==> config.mk <==
export PLATFORM = ihp-sg13g2
export DESIGN_NAME = id_ex_stage_reg
export DESIGN_NICKNAME = d
export VERILOG_FILES = /design/src/rtl/id_ex_stage_reg.sv
export SDC_FILE = /design/constraint.sdc
export NUM_CORES = 1
export LEC_CHECK = 0
export CAP_MARGIN = 5
export CORE_UTILIZATION = 30
export DETAILED_ROUTE_END_ITERATION = 6
export DONT_BUFFER_PORTS = 1
export HOLD_SLACK_MARGIN = 0.08
export PLACE_DENSITY = 0.5
export REMOVE_ABC_BUFFERS = 1
export SLEW_MARGIN = 25
export SYNTH_ARGS = -nofsm -noshare
export SYNTH_HDL_FRONTEND = slang
export SYNTH_SLANG_ARGS = --single-unit
==> constraint.sdc <==
create_clock -name clk -period 8.5 [get_ports clk]
set_clock_uncertainty 0.1 [all_clocks]
set_input_delay 0.85 -clock clk [delete_from_list [all_inputs] [get_ports clk]]
set_output_delay 0.85 -clock clk [all_outputs]
set_load 0.02 [all_outputs]
==> src/rtl/id_ex_stage_reg.sv <==
// ID->EX pipeline register with freeze (stall), flush (bubble) and a valid bit.
// Optional macro ID_WB_BYPASS_EN forwards same-cycle WB write data into the captured operands.
module id_ex_stage_reg #(
  parameter int WordLen  = 32,
  parameter int RegAddrW = 4
) (
  input  logic                clk,
  input  logic                rst,
  input  logic                freeze,
  input  logic                flush,
  input  logic                id_valid,
  input  logic [WordLen-1:0]  pc_in,
  input  logic [WordLen-1:0]  val_rn_in,
  input  logic [WordLen-1:0]  val_rm_in,
  input  logic [RegAddrW-1:0] src1_in,
  input  logic [RegAddrW-1:0] src2_in,
  input  logic [RegAddrW-1:0] dest_in,
  input  logic [3:0]          exe_cmd_in,
  input  logic                mem_r_en_in,
  input  logic                mem_w_en_in,
  input  logic                wb_en_in,
  input  logic                b_in,
  input  logic                s_in,
  input  logic                imm_in,
  input  logic [11:0]         shift_op_in,
  input  logic [23:0]         simm24_in,
  input  logic [3:0]          status_in,
  input  logic                wb_wen,
  input  logic [RegAddrW-1:0] wb_dest,
  input  logic [WordLen-1:0]  wb_value,
  output logic [WordLen-1:0]  pc_out,
  output logic [WordLen-1:0]  val_rn_out,
  output logic [WordLen-1:0]  val_rm_out,
  output logic [RegAddrW-1:0] src1_out,
  output logic [RegAddrW-1:0] src2_out,
  output logic [RegAddrW-1:0] dest_out,
  output logic [3:0]          exe_cmd_out,
  output logic                mem_r_en_out,
  output logic                mem_w_en_out,
  output logic                wb_en_out,
  output logic                b_out,
  output logic                s_out,
  output logic                imm_out,
  output logic [11:0]         shift_op_out,
  output logic [23:0]         simm24_out,
  output logic [3:0]          status_out,
  output logic                ex_valid
);

  typedef struct packed {
    logic [WordLen-1:0]  pc;
    logic [WordLen-1:0]  val_rn;
    logic [WordLen-1:0]  val_rm;
    logic [RegAddrW-1:0] src1;
    logic [RegAddrW-1:0] src2;
    logic [RegAddrW-1:0] dest;
    logic [3:0]          exe_cmd;
    logic                mem_r_en;
    logic                mem_w_en;
    logic                wb_en;
    logic                b;
    logic                s;
    logic                imm;
    logic [11:0]         shift_op;
    logic [23:0]         simm24;
    logic [3:0]          status;
    logic                valid;
  } stage_t;

  stage_t d, q;
  logic [WordLen-1:0] rn_sel, rm_sel;

`ifdef ID_WB_BYPASS_EN
  assign rn_sel = (wb_wen && (wb_dest == src1_in)) ? wb_value : val_rn_in;
  assign rm_sel = (wb_wen && (wb_dest == src2_in)) ? wb_value : val_rm_in;
`else
  logic unused_wb;
  assign unused_wb = ^{wb_wen, wb_dest, wb_value};
  assign rn_sel    = val_rn_in;
  assign rm_sel    = val_rm_in;
`endif

  always_comb begin
    // NOTE: default the whole struct first so no field can infer a latch.
    d          = '0;
    d.pc       = pc_in;
    d.val_rn   = rn_sel;
    d.val_rm   = rm_sel;
    d.src1     = src1_in;
    d.src2     = src2_in;
    d.dest     = dest_in;
    d.exe_cmd  = exe_cmd_in;
    // A bubble must never write memory, registers, flags or redirect fetch.
    d.mem_r_en = mem_r_en_in & id_valid;
    d.mem_w_en = mem_w_en_in & id_valid;
    d.wb_en    = wb_en_in    & id_valid;
    d.b        = b_in        & id_valid;
    d.s        = s_in        & id_valid;
    d.imm      = imm_in;
    d.shift_op = shift_op_in;
    d.simm24   = simm24_in;
    d.status   = status_in;
    d.valid    = id_valid;
  end

  // NOTE: sequential state uses non-blocking assignments so all fields update together.
  always_ff @(posedge clk or posedge rst) begin
    if (rst)          q <= '0;
    else if (flush)   q <= '0;
    else if (!freeze) q <= d;
  end

  assign pc_out       = q.pc;
  assign val_rn_out   = q.val_rn;
  assign val_rm_out   = q.val_rm;
  assign src1_out     = q.src1;
  assign src2_out     = q.src2;
  assign dest_out     = q.dest;
  assign exe_cmd_out  = q.exe_cmd;
  assign mem_r_en_out = q.mem_r_en;
  assign mem_w_en_out = q.mem_w_en;
  assign wb_en_out    = q.wb_en;
  assign b_out        = q.b;
  assign s_out        = q.s;
  assign imm_out      = q.imm;
  assign shift_op_out = q.shift_op;
  assign simm24_out   = q.simm24;
  assign status_out   = q.status;
  assign ex_valid     = q.valid;

endmodule

---- Yosys cells after proc, flatten, opt, wreduce, memory -nomap -nowiden ----
Index checks and enable logic that the tools add are counted.
storage, ports and cells
  register bits ........................... 159
  bits of input ports ..................... 200
  output and inout bits ................... 159
  logic and storage cells ................. 25
cells by class
  equality and inequality tests ........... 1
  mux-type cells .......................... 2
  bitwise gates (word level) .............. 5
operator list
  cell                                                    number
  2-to-1 mux 159 bit                                      2
  bitwise AND 1 bit                                       5
  inequality test 2 x 1 -> 1 bit (second input constant)  1

---- Longest topological paths before layout ----
Gate-level depths: netlist (run 1).
  word-level depth ........................ 3
  depth in mapped cells ................... 6
  depth with buffers taken out ............ 2

---- Worst setup path before layout (run 1) ----
No wires, ideal clock.
  path kind ............................... in2reg
  start ................................... in freeze
  end ..................................... reg q, in the netlist b_out
  library setup time ...................... 0.124 ns
  data arrival time ....................... 1.240 ns
  data required time ...................... 8.276 ns
  setup slack ............................. 7.036 ns
  stages .................................. 5
  path buffers ............................ 3
  path through ............................ buf_8 buf_16 buf_16 nand3b_1 a21oi_1
between the ends
  cells in the longest elaborated chain, start to end .. 1
ends and longest elaborated chain
  what                                             RTL line  text
  from (decl)                                      9         input logic freeze,
  inequality test 2 x 1 -> 1 bit (no source line)  -
  to (signal assigned)                             108       if (rst) q <= '0;
  to (signal assigned)                             109       else if (flush) q <= '0;
  to (signal assigned)                             110       else if (!freeze) q <= d;
  to (decl)                                        70        stage_t d, q;
No other way between the ends.
A chain may end at the register's enable or synchronous reset.

==> out/qor.csv, run 1 <==
metric,value,unit
Hold Crit Class,reg2reg,
# diodes,0,
sequential area share after synthesis,0.604,
P_sw,319,µW
die area,58700,µm²
failing checks,fanout limit,
CTS sink count,159,
Yosys cell types,12,
Post-CTS Setup Bufs,0,
Top Ports,359,
"Top FF cell, synth",dfrbpq_1,
Clk pwr share,0.415,
final hold slack,0.255,ns
core area,42200,µm²
grt total ovfl,0,
Layout Nets,914,
Seq cells post-synth,159,
Hold Path Stages,2,
hold buffers post-CTS,0,
Die Width,242,µm
fraction of layout cells with a size suffix above 1,0.0715,
Initial Util,0.305,
total of max-cap violations,0,
Max IR drop VDD,2880,µV
final slew viol count,0,
internal power,1640,µW
Syn Std Cell Area,12900,µm²
setup violators final,0,
Synth Area per Inst,18.6,µm²
first-pass GRT wire length,40900,µm
initial antenna violation count,0,
Clock Pin Slew Worst Setup and Hold Paths,0.03,ns
Worst Hold Endpoint,val_rn_out[17],
top-area cell type share of the netlist area,0.604,
"delay-heaviest family, CP",buffers and inverters,
RSZ-0062 raised after global routing,false,
DR WL/cell,40.2,µm
final wirelength,28700,µm
DRC viols,0,
startpoint types,input port,
"top cells by count, synth","159 x a21oi_1, 159 x dfrbpq_1, 157 x nand2_1",
drt pass-1 iters,4,
f_max,0.489,GHz
fin util,0.321,
area of the multi-input gates,4060,µm²
crit-path max cell delay,0.26,ns
gp weighted congestion,0.567,
Comb pwr share,0.025,
Area Growth Syn to Fin,5.21,%
Tmin final,2.04,ns
part of the power in registers,0.560,
vias in the first global route,5014,
final setup TNS,0,ns
Synth area leader,dfrbpq_1,
Reg area,7790,µm²
status,"finished, violations left",
worst rel slew slack,0.798,
cells after synthesis,691,
cts repair resizes,0,
RR Endpoint,shift_op_out[0],
post-DP HPWL,20200,µm
worst skew pair latency,0.36,ns
Via Count,4729,
WS Path Type,in2async,
filler cell count in the final layout,2728,
Antenna Violating Nets Remaining,0,
Area contributors post-synth,"dfrbpq_1 60%, a21oi_1 11%, nand2b_1 11%, nand2_1 8.8%, buf_8 4.2%",
"Cell Chain, Critical Path",inv_1 -> buf_1 -> buf_1 -> buf_1 -> buf_1 -> buf_1,
Critical Path RT,8.58,ns
Leakage,1.87,µW
Crit Path Max Fanout,8,
"reg-to-reg slack, setup",7.85,ns
power density over the cells,145,nW/µm²
Tot GR Track Use,0.0628,
pins over their fanout limit,1,
FP Rows,54,
PortBufs,0,
CTS H-tree lvls,5,
period utilisation layout,0.241,
Iteration-0 DRC Markers,212,
Worst-Margin Slew,0.505,ns
chip height,242,µm
Worst R2R Path Depth,2,
largest net degree at the start of global routing,319,
Root Buffer,buf_8,
Sw Share,0.163,
"Max stage delay cell, worst path",buf_1,
Max Root-Sink Buffers,3,
Critical Path Start,rst,
Fin. Hold Viols,0,
Buf/Inv on CP,6,
R2R Path Start,shift_op_out[0],
Crit. End Element,asynchronous set/reset pin,
most frequent CP cell,buf_1,
min-delay src,val_rn_out[17],
warnings from Yosys,1,
CTS Buf Count,49,
# Taps,0,
CTS tree,done,
via-per-instance ratio,6.63,
"Arr. time, crit path",2.12,ns
[per-stage QoR]
stage | worst slack, ns | instance area [µm²] | power, µW | instances
after floorplan | 4.64 | 11900 | 1140 | 637
after global placement | 5.99 | 12000 | 1160 | 663
after detailed placement | 6.02 | 12000 | 1160 | 663
after CTS | 6.41 | 13600 | 1980 | 713
after global routing | 6.32 | 13600 | 2030 | 713
final | 6.46 | 13600 | 1960 | 713
[how the worst max path moves through the flow]
| stage | to | slack (ns) | cells past startpoint |
|---|---|---|---|
| 3_3_place_gp | pc_out[21] | 5.99 | 6 |
| 4_1_cts | pc_out[21] | 6.41 | 6 |
| 5_1_grt | simm24_out[22] | 6.32 | 6 |
| 2_1_floorplan | b_out | 4.64 | 1 |
| 6_report | pc_out[24] | 6.46 | 6 |
| 3_5_place_dp | exe_cmd_out[1] | 6.02 | 6 |
[flip-flops by register name (all words and copies together), names as in the netlist, 4 cells and up]
name and flops:
pc_out 32, shift_op_out 12, src2_out 4, val_rm_out 32, dest_out 4, simm24_out 24
src1_out 4, status_out 4, val_rn_out 32, exe_cmd_out 4
[tightest hold or removal path, cell delays in order (launching register included)]
cell      delay (ns)
dfrbpq_1        0.22
nand2_1         0.05
a21oi_1         0.05
[power groups by stage]
stage | registers (µW) | logic, µW | clock network, µW
2_1_floorplan | 1100 | 39.3 | 0
3_3_place_gp | 1110 | 47.6 | 0
3_5_place_dp | 1110 | 49.4 | 0
4_1_cts | 1100 | 49.4 | 832
5_1_grt | 1100 | 57.1 | 867
6_report | 1100 | 49.0 | 814
[cells in the final DEF (no fill, tap or decap)]
cell type | Yosys | layout
a21oi_1 | 159 | 159
dfrbpq_1 | 159 | 159
nand2_1 | 157 | 157
nand2b_1 | 154 | 154
buf_8 | 23 | 33
buf_1 | 4 | 26
buf_16 | 4 | 16
nand3b_1 | 5 | 5
inv_1 | 1 | 2
nand2_2 | 2 | 2
[cell type report]
| type | count | area share |
|---|---|---|
| Sequential cell | 159 | 0.575 |
| Multi-Input combinational cell | 477 | 0.300 |
| Inverter | 1 | 0.000401 |
| Clock inverter | 1 | 0.000401 |
| Timing Repair Buffer | 26 | 0.0139 |
| Clock buffer | 49 | 0.111 |
[per-layer routing]
layer,routed length (µm),share of wire,global-route usage
Metal4,192,0.0067,0
Metal5,0,0,0
Metal2,14400,0.50,0.142
Metal3,14100,0.49,0.111
[kinds of logic (layout without fill, tap and decap cells)]
kind of cell,count (synthesis),count (layout),synth area share
and+or+nand+nor,318,318,0.203
AOI/OAI and AO/OA,159,159,0.112
DFF,159,159,0.604
buffers and inverters,55,77,0.0801
No activity file was read; power rests on OpenSTA's default activity.
==> run 2: changes to the inputs <==
--- a/config.mk
+++ b/config.mk
@@ -5,6 +5,7 @@
 export SDC_FILE = /design/constraint.sdc
 export NUM_CORES = 1
 export LEC_CHECK = 0
+export ABC_AREA = 1
 export CAP_MARGIN = 5
 export CORE_UTILIZATION = 30
 export DETAILED_ROUTE_END_ITERATION = 6
==> constraint.sdc (replaced) <==
create_clock -name clk -period 2.15 [get_ports clk]
set_clock_uncertainty 0.1 [all_clocks]
set_input_delay 0.215 -clock clk [delete_from_list [all_inputs] [get_ports clk]]
set_output_delay 0.215 -clock clk [all_outputs]
set_load 0.02 [all_outputs]
==> run 2 against run 1 <==
- the run still ends with fanout limit unresolved
- combinational power rose to 9.3 times the previous value
- total power rose to 4.1 times the previous value
- die area down 2.1%
- setup slack worse by 5.3 ns
- synthesized area down 2.4%
- critical endpoint is now shift_op_out[0]
- largest cell class unchanged
==> out/qor.csv, run 2 <==
metric,value,unit,change
Yosys cell types,12,,unchanged
Leakage,1.67,µW,-11%
most frequent CP cell,buf_2,,
vias in the first global route,5640,,+12%
"Arr. time, crit path",1.18,ns,-0.94 ns
cells after synthesis,676,,-2.2%
part of the power in registers,0.545,,-0.015
grt total ovfl,0,,unchanged
"Cell Chain, Critical Path",nor2_2 -> buf_2 -> buf_2 -> buf_1 -> nand2_2 -> o21ai_1,,
"Top FF cell, synth",dfrbpq_1,,
Antenna Violating Nets Remaining,0,,unchanged
pins over their fanout limit,1,,unchanged
top-area cell type share of the netlist area,0.619,,+0.0150
via-per-instance ratio,5.66,,-15%
period utilisation layout,0.485,,
fraction of layout cells with a size suffix above 1,0.190,,+0.118
XOR/XNOR share of the synthesized area,0,,unchanged
worst skew pair latency,0.36,ns,about the same
core area,40900,µm²,-3.2%
Comb pwr share,0.057,,+0.032
gp weighted congestion,0.558,,-1.7%
crit-path max cell delay,0.28,ns,+0.02 ns
Crit. End Element,flop,,
# diodes,0,,unchanged
Seq cells post-synth,159,,unchanged
largest net degree at the start of global routing,17,,-95%
status,"finished, violations left",,
Area contributors post-synth,"dfrbpq_1 62%, o21ai_1 11%, nand2_2 9.6%, inv_1 6.7%, buf_16 4.0%",,
FP Rows,53,,-1.9%
Max Root-Sink Buffers,3,,unchanged
Via Count,5285,,+12%
setup violators final,0,,unchanged
internal power,6640,µW,+300%
largest family of logic cells by synthesized area,buffers and inverters,,
drt pass-1 iters,4,,unchanged
Tot GR Track Use,0.0708,,+0.00800
final setup TNS,0,ns,unchanged
Syn Std Cell Area,12600,µm²,-2.4%
# Taps,0,,unchanged
Top Ports,359,,unchanged
Layout Nets,1134,,+24%
P_sw,1400,µW,+340%
CTS H-tree lvls,5,,unchanged
leading cell type by number of instances after synthesis,dfrbpq_1,,
Initial Util,0.308,,+0.00251
Clock Pin Slew Worst Setup and Hold Paths,0.03,ns,about the same
CTS sink count,159,,unchanged
DRC viols,0,,unchanged
most frequent cells in the layout,"159 x dfrbpq_1, 159 x dlygate4sd3_1, 156 x inv_1",,
"delay-heaviest family, CP",buffers and inverters,,
final wirelength,30900,µm,+7.7%
chip height,240,µm,-1.0%
post-synthesis mux area share,0,,unchanged
Crit Path Max Fanout,8,,unchanged
power density over the cells,488,nW/µm²,+240%
Compound-Gate Fraction of Synth Area,0.111,,-0.000829
CTS tree,done,,
Sw Share,0.174,,+0.0110
"Design Area, Final",16500,µm²,+22%
Area Growth Syn to Fin,31.1,%,
filler cell count in the final layout,2429,,-11%
Max IR drop VDD,5980,µV,+110%
failing checks,fanout limit,,
first-pass GRT wire length,45600,µm,+11%
die area,57500,µm²,-2.1%
CTS Buf Count,49,,unchanged
cts repair resizes,0,,unchanged
Iteration-0 DRC Markers,254,,+20%
Die Width,240,µm,-1.0%
initial antenna violation count,0,,unchanged
Worst-Margin Slew,0.358,ns,-0.148 ns
Fin. Hold Viols,0,,unchanged
final slew viol count,0,,unchanged
Clk pwr share,0.398,,-0.017
"Max stage delay cell, worst path",nor2_2,,
Root Buffer,buf_8,,
Buf/Inv on CP,3,,-3
Final Power,8040,µW,+310%
f_max,0.958,GHz,
DR WL/cell,33.1,µm,-18%
PortBufs,0,,unchanged
Hold Crit Class,in2reg,,
Synth Area per Inst,18.6,µm²,-0.26%
Tmin final,1.04,ns,
"top cells by count, synth","159 x dfrbpq_1, 155 x inv_1, 154 x o21ai_1",,
startpoint types,input port,,
RSZ-0062 raised after global routing,false,,
Critical Path RT,2.28,ns,-6.30 ns
simple-gate share of the synthesized area,0.132,,-0.0717
post-DP HPWL,22700,µm,+12%
sequential area share after synthesis,0.619,,+0.0150
warnings from Yosys,1,,unchanged
Synth area leader,dfrbpq_1,,
total of max-cap violations,0,,unchanged
WS Path Type,in2reg,,
worst rel slew slack,0.857,,+0.0589
Post-DP Area,12400,µm²,+2.7%
-- run 2: worst reg2reg max path: stages, from the launching register on --
cell and delay [ns]:
dfrbpq_1 0.27, inv_1 0.06, o21ai_1 0.11
-- run 2: cell type report --
| type | instances | area [µm²] | area share |
|---|---|---|---|
| inverter | 157 | 858 | 0.0521 |
| clock inverter | 1 | 5.44 | 0.000330 |
| clock buffer | 49 | 1500 | 0.0913 |
| timing repair buffer | 242 | 3270 | 0.198 |
| multi-input combinational | 325 | 3050 | 0.185 |
| sequential | 159 | 7790 | 0.473 |
-- run 2: layer usage --
| layer | GRT usage | up-vias | wire length [µm] |
|---|---|---|---|
| Metal2 | 0.172 | 2512 | 16100 |
| Metal3 | 0.117 | 78 | 14300 |
| Metal1 | - | 2691 | - |
| Metal5 | 0 | - | 30 |
| Metal4 | 0 | 4 | 459 |
-- run 2: what timing repair did --
item	4_1_cts	5_1_grt
setup buffers	0	0
endpoints found under the setup margin	0	0
endpoints found under the hold margin	159	3
hold buffers	156	3
-- run 2: kinds of logic after synthesis --
| kind of cell | Yosys count |
|---|---|
| compound gates | 154 |
| simple gates | 171 |
| flops | 159 |
| buf+inv | 192 |
-- run 2: through the flow --
step                setup slack (ns)  std cells  utilization  hold WS (ns)
floorplan                      -1.08        641            -         0.208
global placement               0.724        724        0.303         0.209
detailed placement             0.694        724        0.303         0.211
CTS                             1.10        930        0.402        -0.144
global route                    1.03        933        0.403         0.106
finish                          1.11        933        0.403        0.0856
-- run 2: final timing paths --
| kind | startpoint | to | slack, ns | cells after the start |
|---|---|---|---|---|
| min in group asynchronous | rst | shift_op_out[4] | 0.23 | 2 |
| hold reg to reg | val_rn_out[20] | val_rn_out[20] | 0.26 | 2 |
| setup / recovery | flush | shift_op_out[0] | 1.11 | 6 |
| hold / removal | freeze | pc_out[11] | 0.09 | 3 |
| setup reg to reg | val_rm_out[22] | val_rm_out[22] | 1.48 | 2 |
| max in group asynchronous | rst | simm24_out[13] | 1.32 | 3 |
-- run 2: power by group through the flow --
| stage | clock (µW) | combinational (µW) | sequential, µW |
|---|---|---|---|
| 2_1_floorplan | 0 | 213 | 4390 |
| 4_1_cts | 3260 | 454 | 4380 |
| 3_3_place_gp | 0 | 256 | 4420 |
| 3_5_place_dp | 0 | 261 | 4410 |
| 6_report | 3200 | 458 | 4380 |
| 5_1_grt | 3390 | 508 | 4390 |
==> run 3: changes to the inputs <==
--- a/config.mk
+++ b/config.mk
@@ -11,7 +11,7 @@
 export DETAILED_ROUTE_END_ITERATION = 6
 export DONT_BUFFER_PORTS = 1
 export HOLD_SLACK_MARGIN = 0.08
-export PLACE_DENSITY = 0.5
+export PLACE_DENSITY = 0.52
 export REMOVE_ABC_BUFFERS = 1
 export SLEW_MARGIN = 25
 export SYNTH_ARGS = -nofsm -noshare
==> constraint.sdc (replaced) <==
create_clock -name clk -period 0.9 [get_ports clk]
set_clock_uncertainty 0.1 [all_clocks]
set_input_delay 0.09 -clock clk [delete_from_list [all_inputs] [get_ports clk]]
set_output_delay 0.09 -clock clk [all_outputs]
set_load 0.02 [all_outputs]
==> run 3 against run 2 <==
- the flow finishes with violations (hold timing, fanout limit, setup timing)
- cell count is 21% higher
- combinational power grew to 3.7 times the previous value
- sequential share of layout area is 8.8 points lower
- largest cell class unchanged
- critical path depth is 1 higher
- register-to-register slack worse by 1.4 ns
==> out/qor.csv, run 3 (synthesis results as in run 2) <==
metric,value,unit,change
grt total ovfl,0,,unchanged
most frequent CP cell,buf_8,,
Max Root-Sink Buffers,3,,unchanged
DR WL/cell,32.2,µm,-2.8%
final wirelength,36400,µm,+18%
Iteration-0 DRC Markers,498,,+96%
Die Width,240,µm,unchanged
startpoint types,input port,,
FP Rows,53,,unchanged
via-per-instance ratio,5.64,,-0.42%
pins over their fanout limit,1,,unchanged
final setup TNS,-0.118,ns,-0.118 ns
largest net degree at the start of global routing,17,,unchanged
Antenna Violating Nets Remaining,0,,unchanged
Tot GR Track Use,0.0713,,+0.000468
Crit Path Max Fanout,8,,unchanged
core area,40900,µm²,unchanged
Leakage,1.53,µW,-8.1%
Clock Pin Slew Worst Setup and Hold Paths,0.03,ns,about the same
failing checks,"hold timing, fanout limit, setup timing",,
Layout Nets,1334,,+18%
internal power,16400,µW,+150%
chip height,240,µm,unchanged
Clk pwr share,0.387,,-0.011
Comb pwr share,0.086,,+0.029
CTS tree,done,,
crit-path max cell delay,0.40,ns,+0.12 ns
"Max stage delay cell, worst path",dlygate4sd3_1,,
part of the power in registers,0.527,,-0.018
CTS H-tree lvls,5,,unchanged
DRC viols,0,,unchanged
most frequent cells in the layout,"331 x dlygate4sd3_1, 158 x dfrbpq_1, 156 x inv_1",,
worst rel slew slack,0.915,,+0.0576
final slew viol count,0,,unchanged
P_sw,3480,µW,+150%
Area Growth Syn to Fin,61.0,%,
post-DP HPWL,22800,µm,+0.47%
first-pass GRT wire length,46000,µm,+0.96%
# Taps,0,,unchanged
gp weighted congestion,0.566,,+1.4%
# diodes,0,,unchanged
Top Ports,359,,unchanged
worst setup margin,-0.0591,ns,-1.17 ns
"Cell Chain, Critical Path",nor2_2 -> buf_8 -> buf_8 -> buf_8 -> nand2_1 -> dlygate4sd3_1 -> o21ai_1,,
"most common cell after layout, fill and taps aside",dlygate4sd3_1,,
placed cell count,747,,+3.2%
"delay-heaviest family, CP",buffers and inverters,,
Tmin final,0.959,ns,
status,"finished, violations left",,
Root Buffer,buf_8,,
Layout Cells excl Fill,1133,,+21%
PortBufs,0,,unchanged
fraction of layout cells with a size suffix above 1,0.219,,+0.0292
Crit. End Element,flop,,
power density over the cells,980,nW/µm²,+100%
Buf/Inv on CP,4,,+1
"Arr. time, crit path",1.06,ns,-0.12 ns
Sw Share,0.176,,+0.00197
CTS Buf Count,49,,unchanged
period utilisation layout,1.07,,
Worst-Margin Slew,0.213,ns,-0.144 ns
Initial Util,0.308,,unchanged
setup violators final,5,,+5
Critical Path RT,1.00,ns,-1.28 ns
vias in the first global route,5797,,+2.8%
initial antenna violation count,0,,unchanged
worst skew pair latency,0.36,ns,about the same
WS Path Type,in2reg,,
Setup Slack @ Placement,-0.111,ns,-0.804 ns
f_max,1.04,GHz,
CTS sink count,159,,unchanged
die area,57500,µm²,unchanged
drt pass-1 iters,4,,unchanged
Max IR drop VDD,15400,µV,+160%
Fin. Hold Viols,8,,+8
Hold Crit Class,in2reg,,
Via Count,6391,,+21%
total of max-cap violations,0,,unchanged
final hold slack,-0.0524,ns,-0.138 ns
[run 3: cell count changes in the layout (fill, tap and decap cells not counted), sizes merged]
cell / previous run / this run
dlygate4sd3: 159 / 331
buf: 132 / 159
dlygate4sd2: 0 / 1
[run 3: final timing paths]
path / cells after the start / end / slack (ns) / start
worst max-delay path: 7 / val_rm_out[18] / -0.06 / freeze
worst min-delay path: 4 / val_rm_out[31] / -0.05 / freeze
worst max register to register: 2 / val_rm_out[18] / 0.10 / val_rm_out[18]
worst min register to register: 2 / val_rn_out[28] / 0.20 / val_rn_out[28]
max in group asynchronous: 5 / ex_valid / 0.07 / rst
min in group asynchronous: 3 / pc_out[7] / 0.34 / rst
[run 3: area by class of cell]
cell class              count  area [µm²]
repair buffers            442        7030
clock inverters             1        5.44
multi-input cells         325        3050
clock buffers              49        1500
inverters                 157         858
flip-flops and latches    159        7790
fillers                  2121       20600
[run 3: routing by layer]
metal   wire, µm  part of all wire  global-route usage
Metal4      1290             0.035                   0
Metal5        24           0.00066                   0
Metal3     15800              0.43               0.119
Metal2     19400              0.53               0.171
[run 3: through the flow]
step	utilization	total power [µW]	instance area [µm²]
global placement	0.323	11300	13200
finish	0.495	19800	20200
detailed placement	0.323	11300	13200
floorplan	-	11000	11700
CTS	0.424	19500	17300
global route	0.495	20500	20200
[run 3: timing repair]
action                     in CTS  in global routing
setup buffers                   0                  4
gates resized for setup         3                 14
pin swaps                       0                  1
hold endpoints to repair      213                170
hold buffers                  160                172
setup endpoints to repair       3                 17
[run 3: power by group through the flow]
stage                     registers [µW]  clock network (µW)  logic [µW]
final                              10500                7680        1710
after global routing               10500                8140        1830
after CTS                          10500                7800        1200
after detailed placement           10500                   0         814
after global placement             10500                   0         798
after floorplan                    10500                   0         508
[run 3: worst register-to-register path: cells and delay by family, from the launching register on]
family	cells	stage delay [ns]
flip-flops	1	0.25
AO/OA/AOI/OAI	1	0.19
buffers and inverters	1	0.09
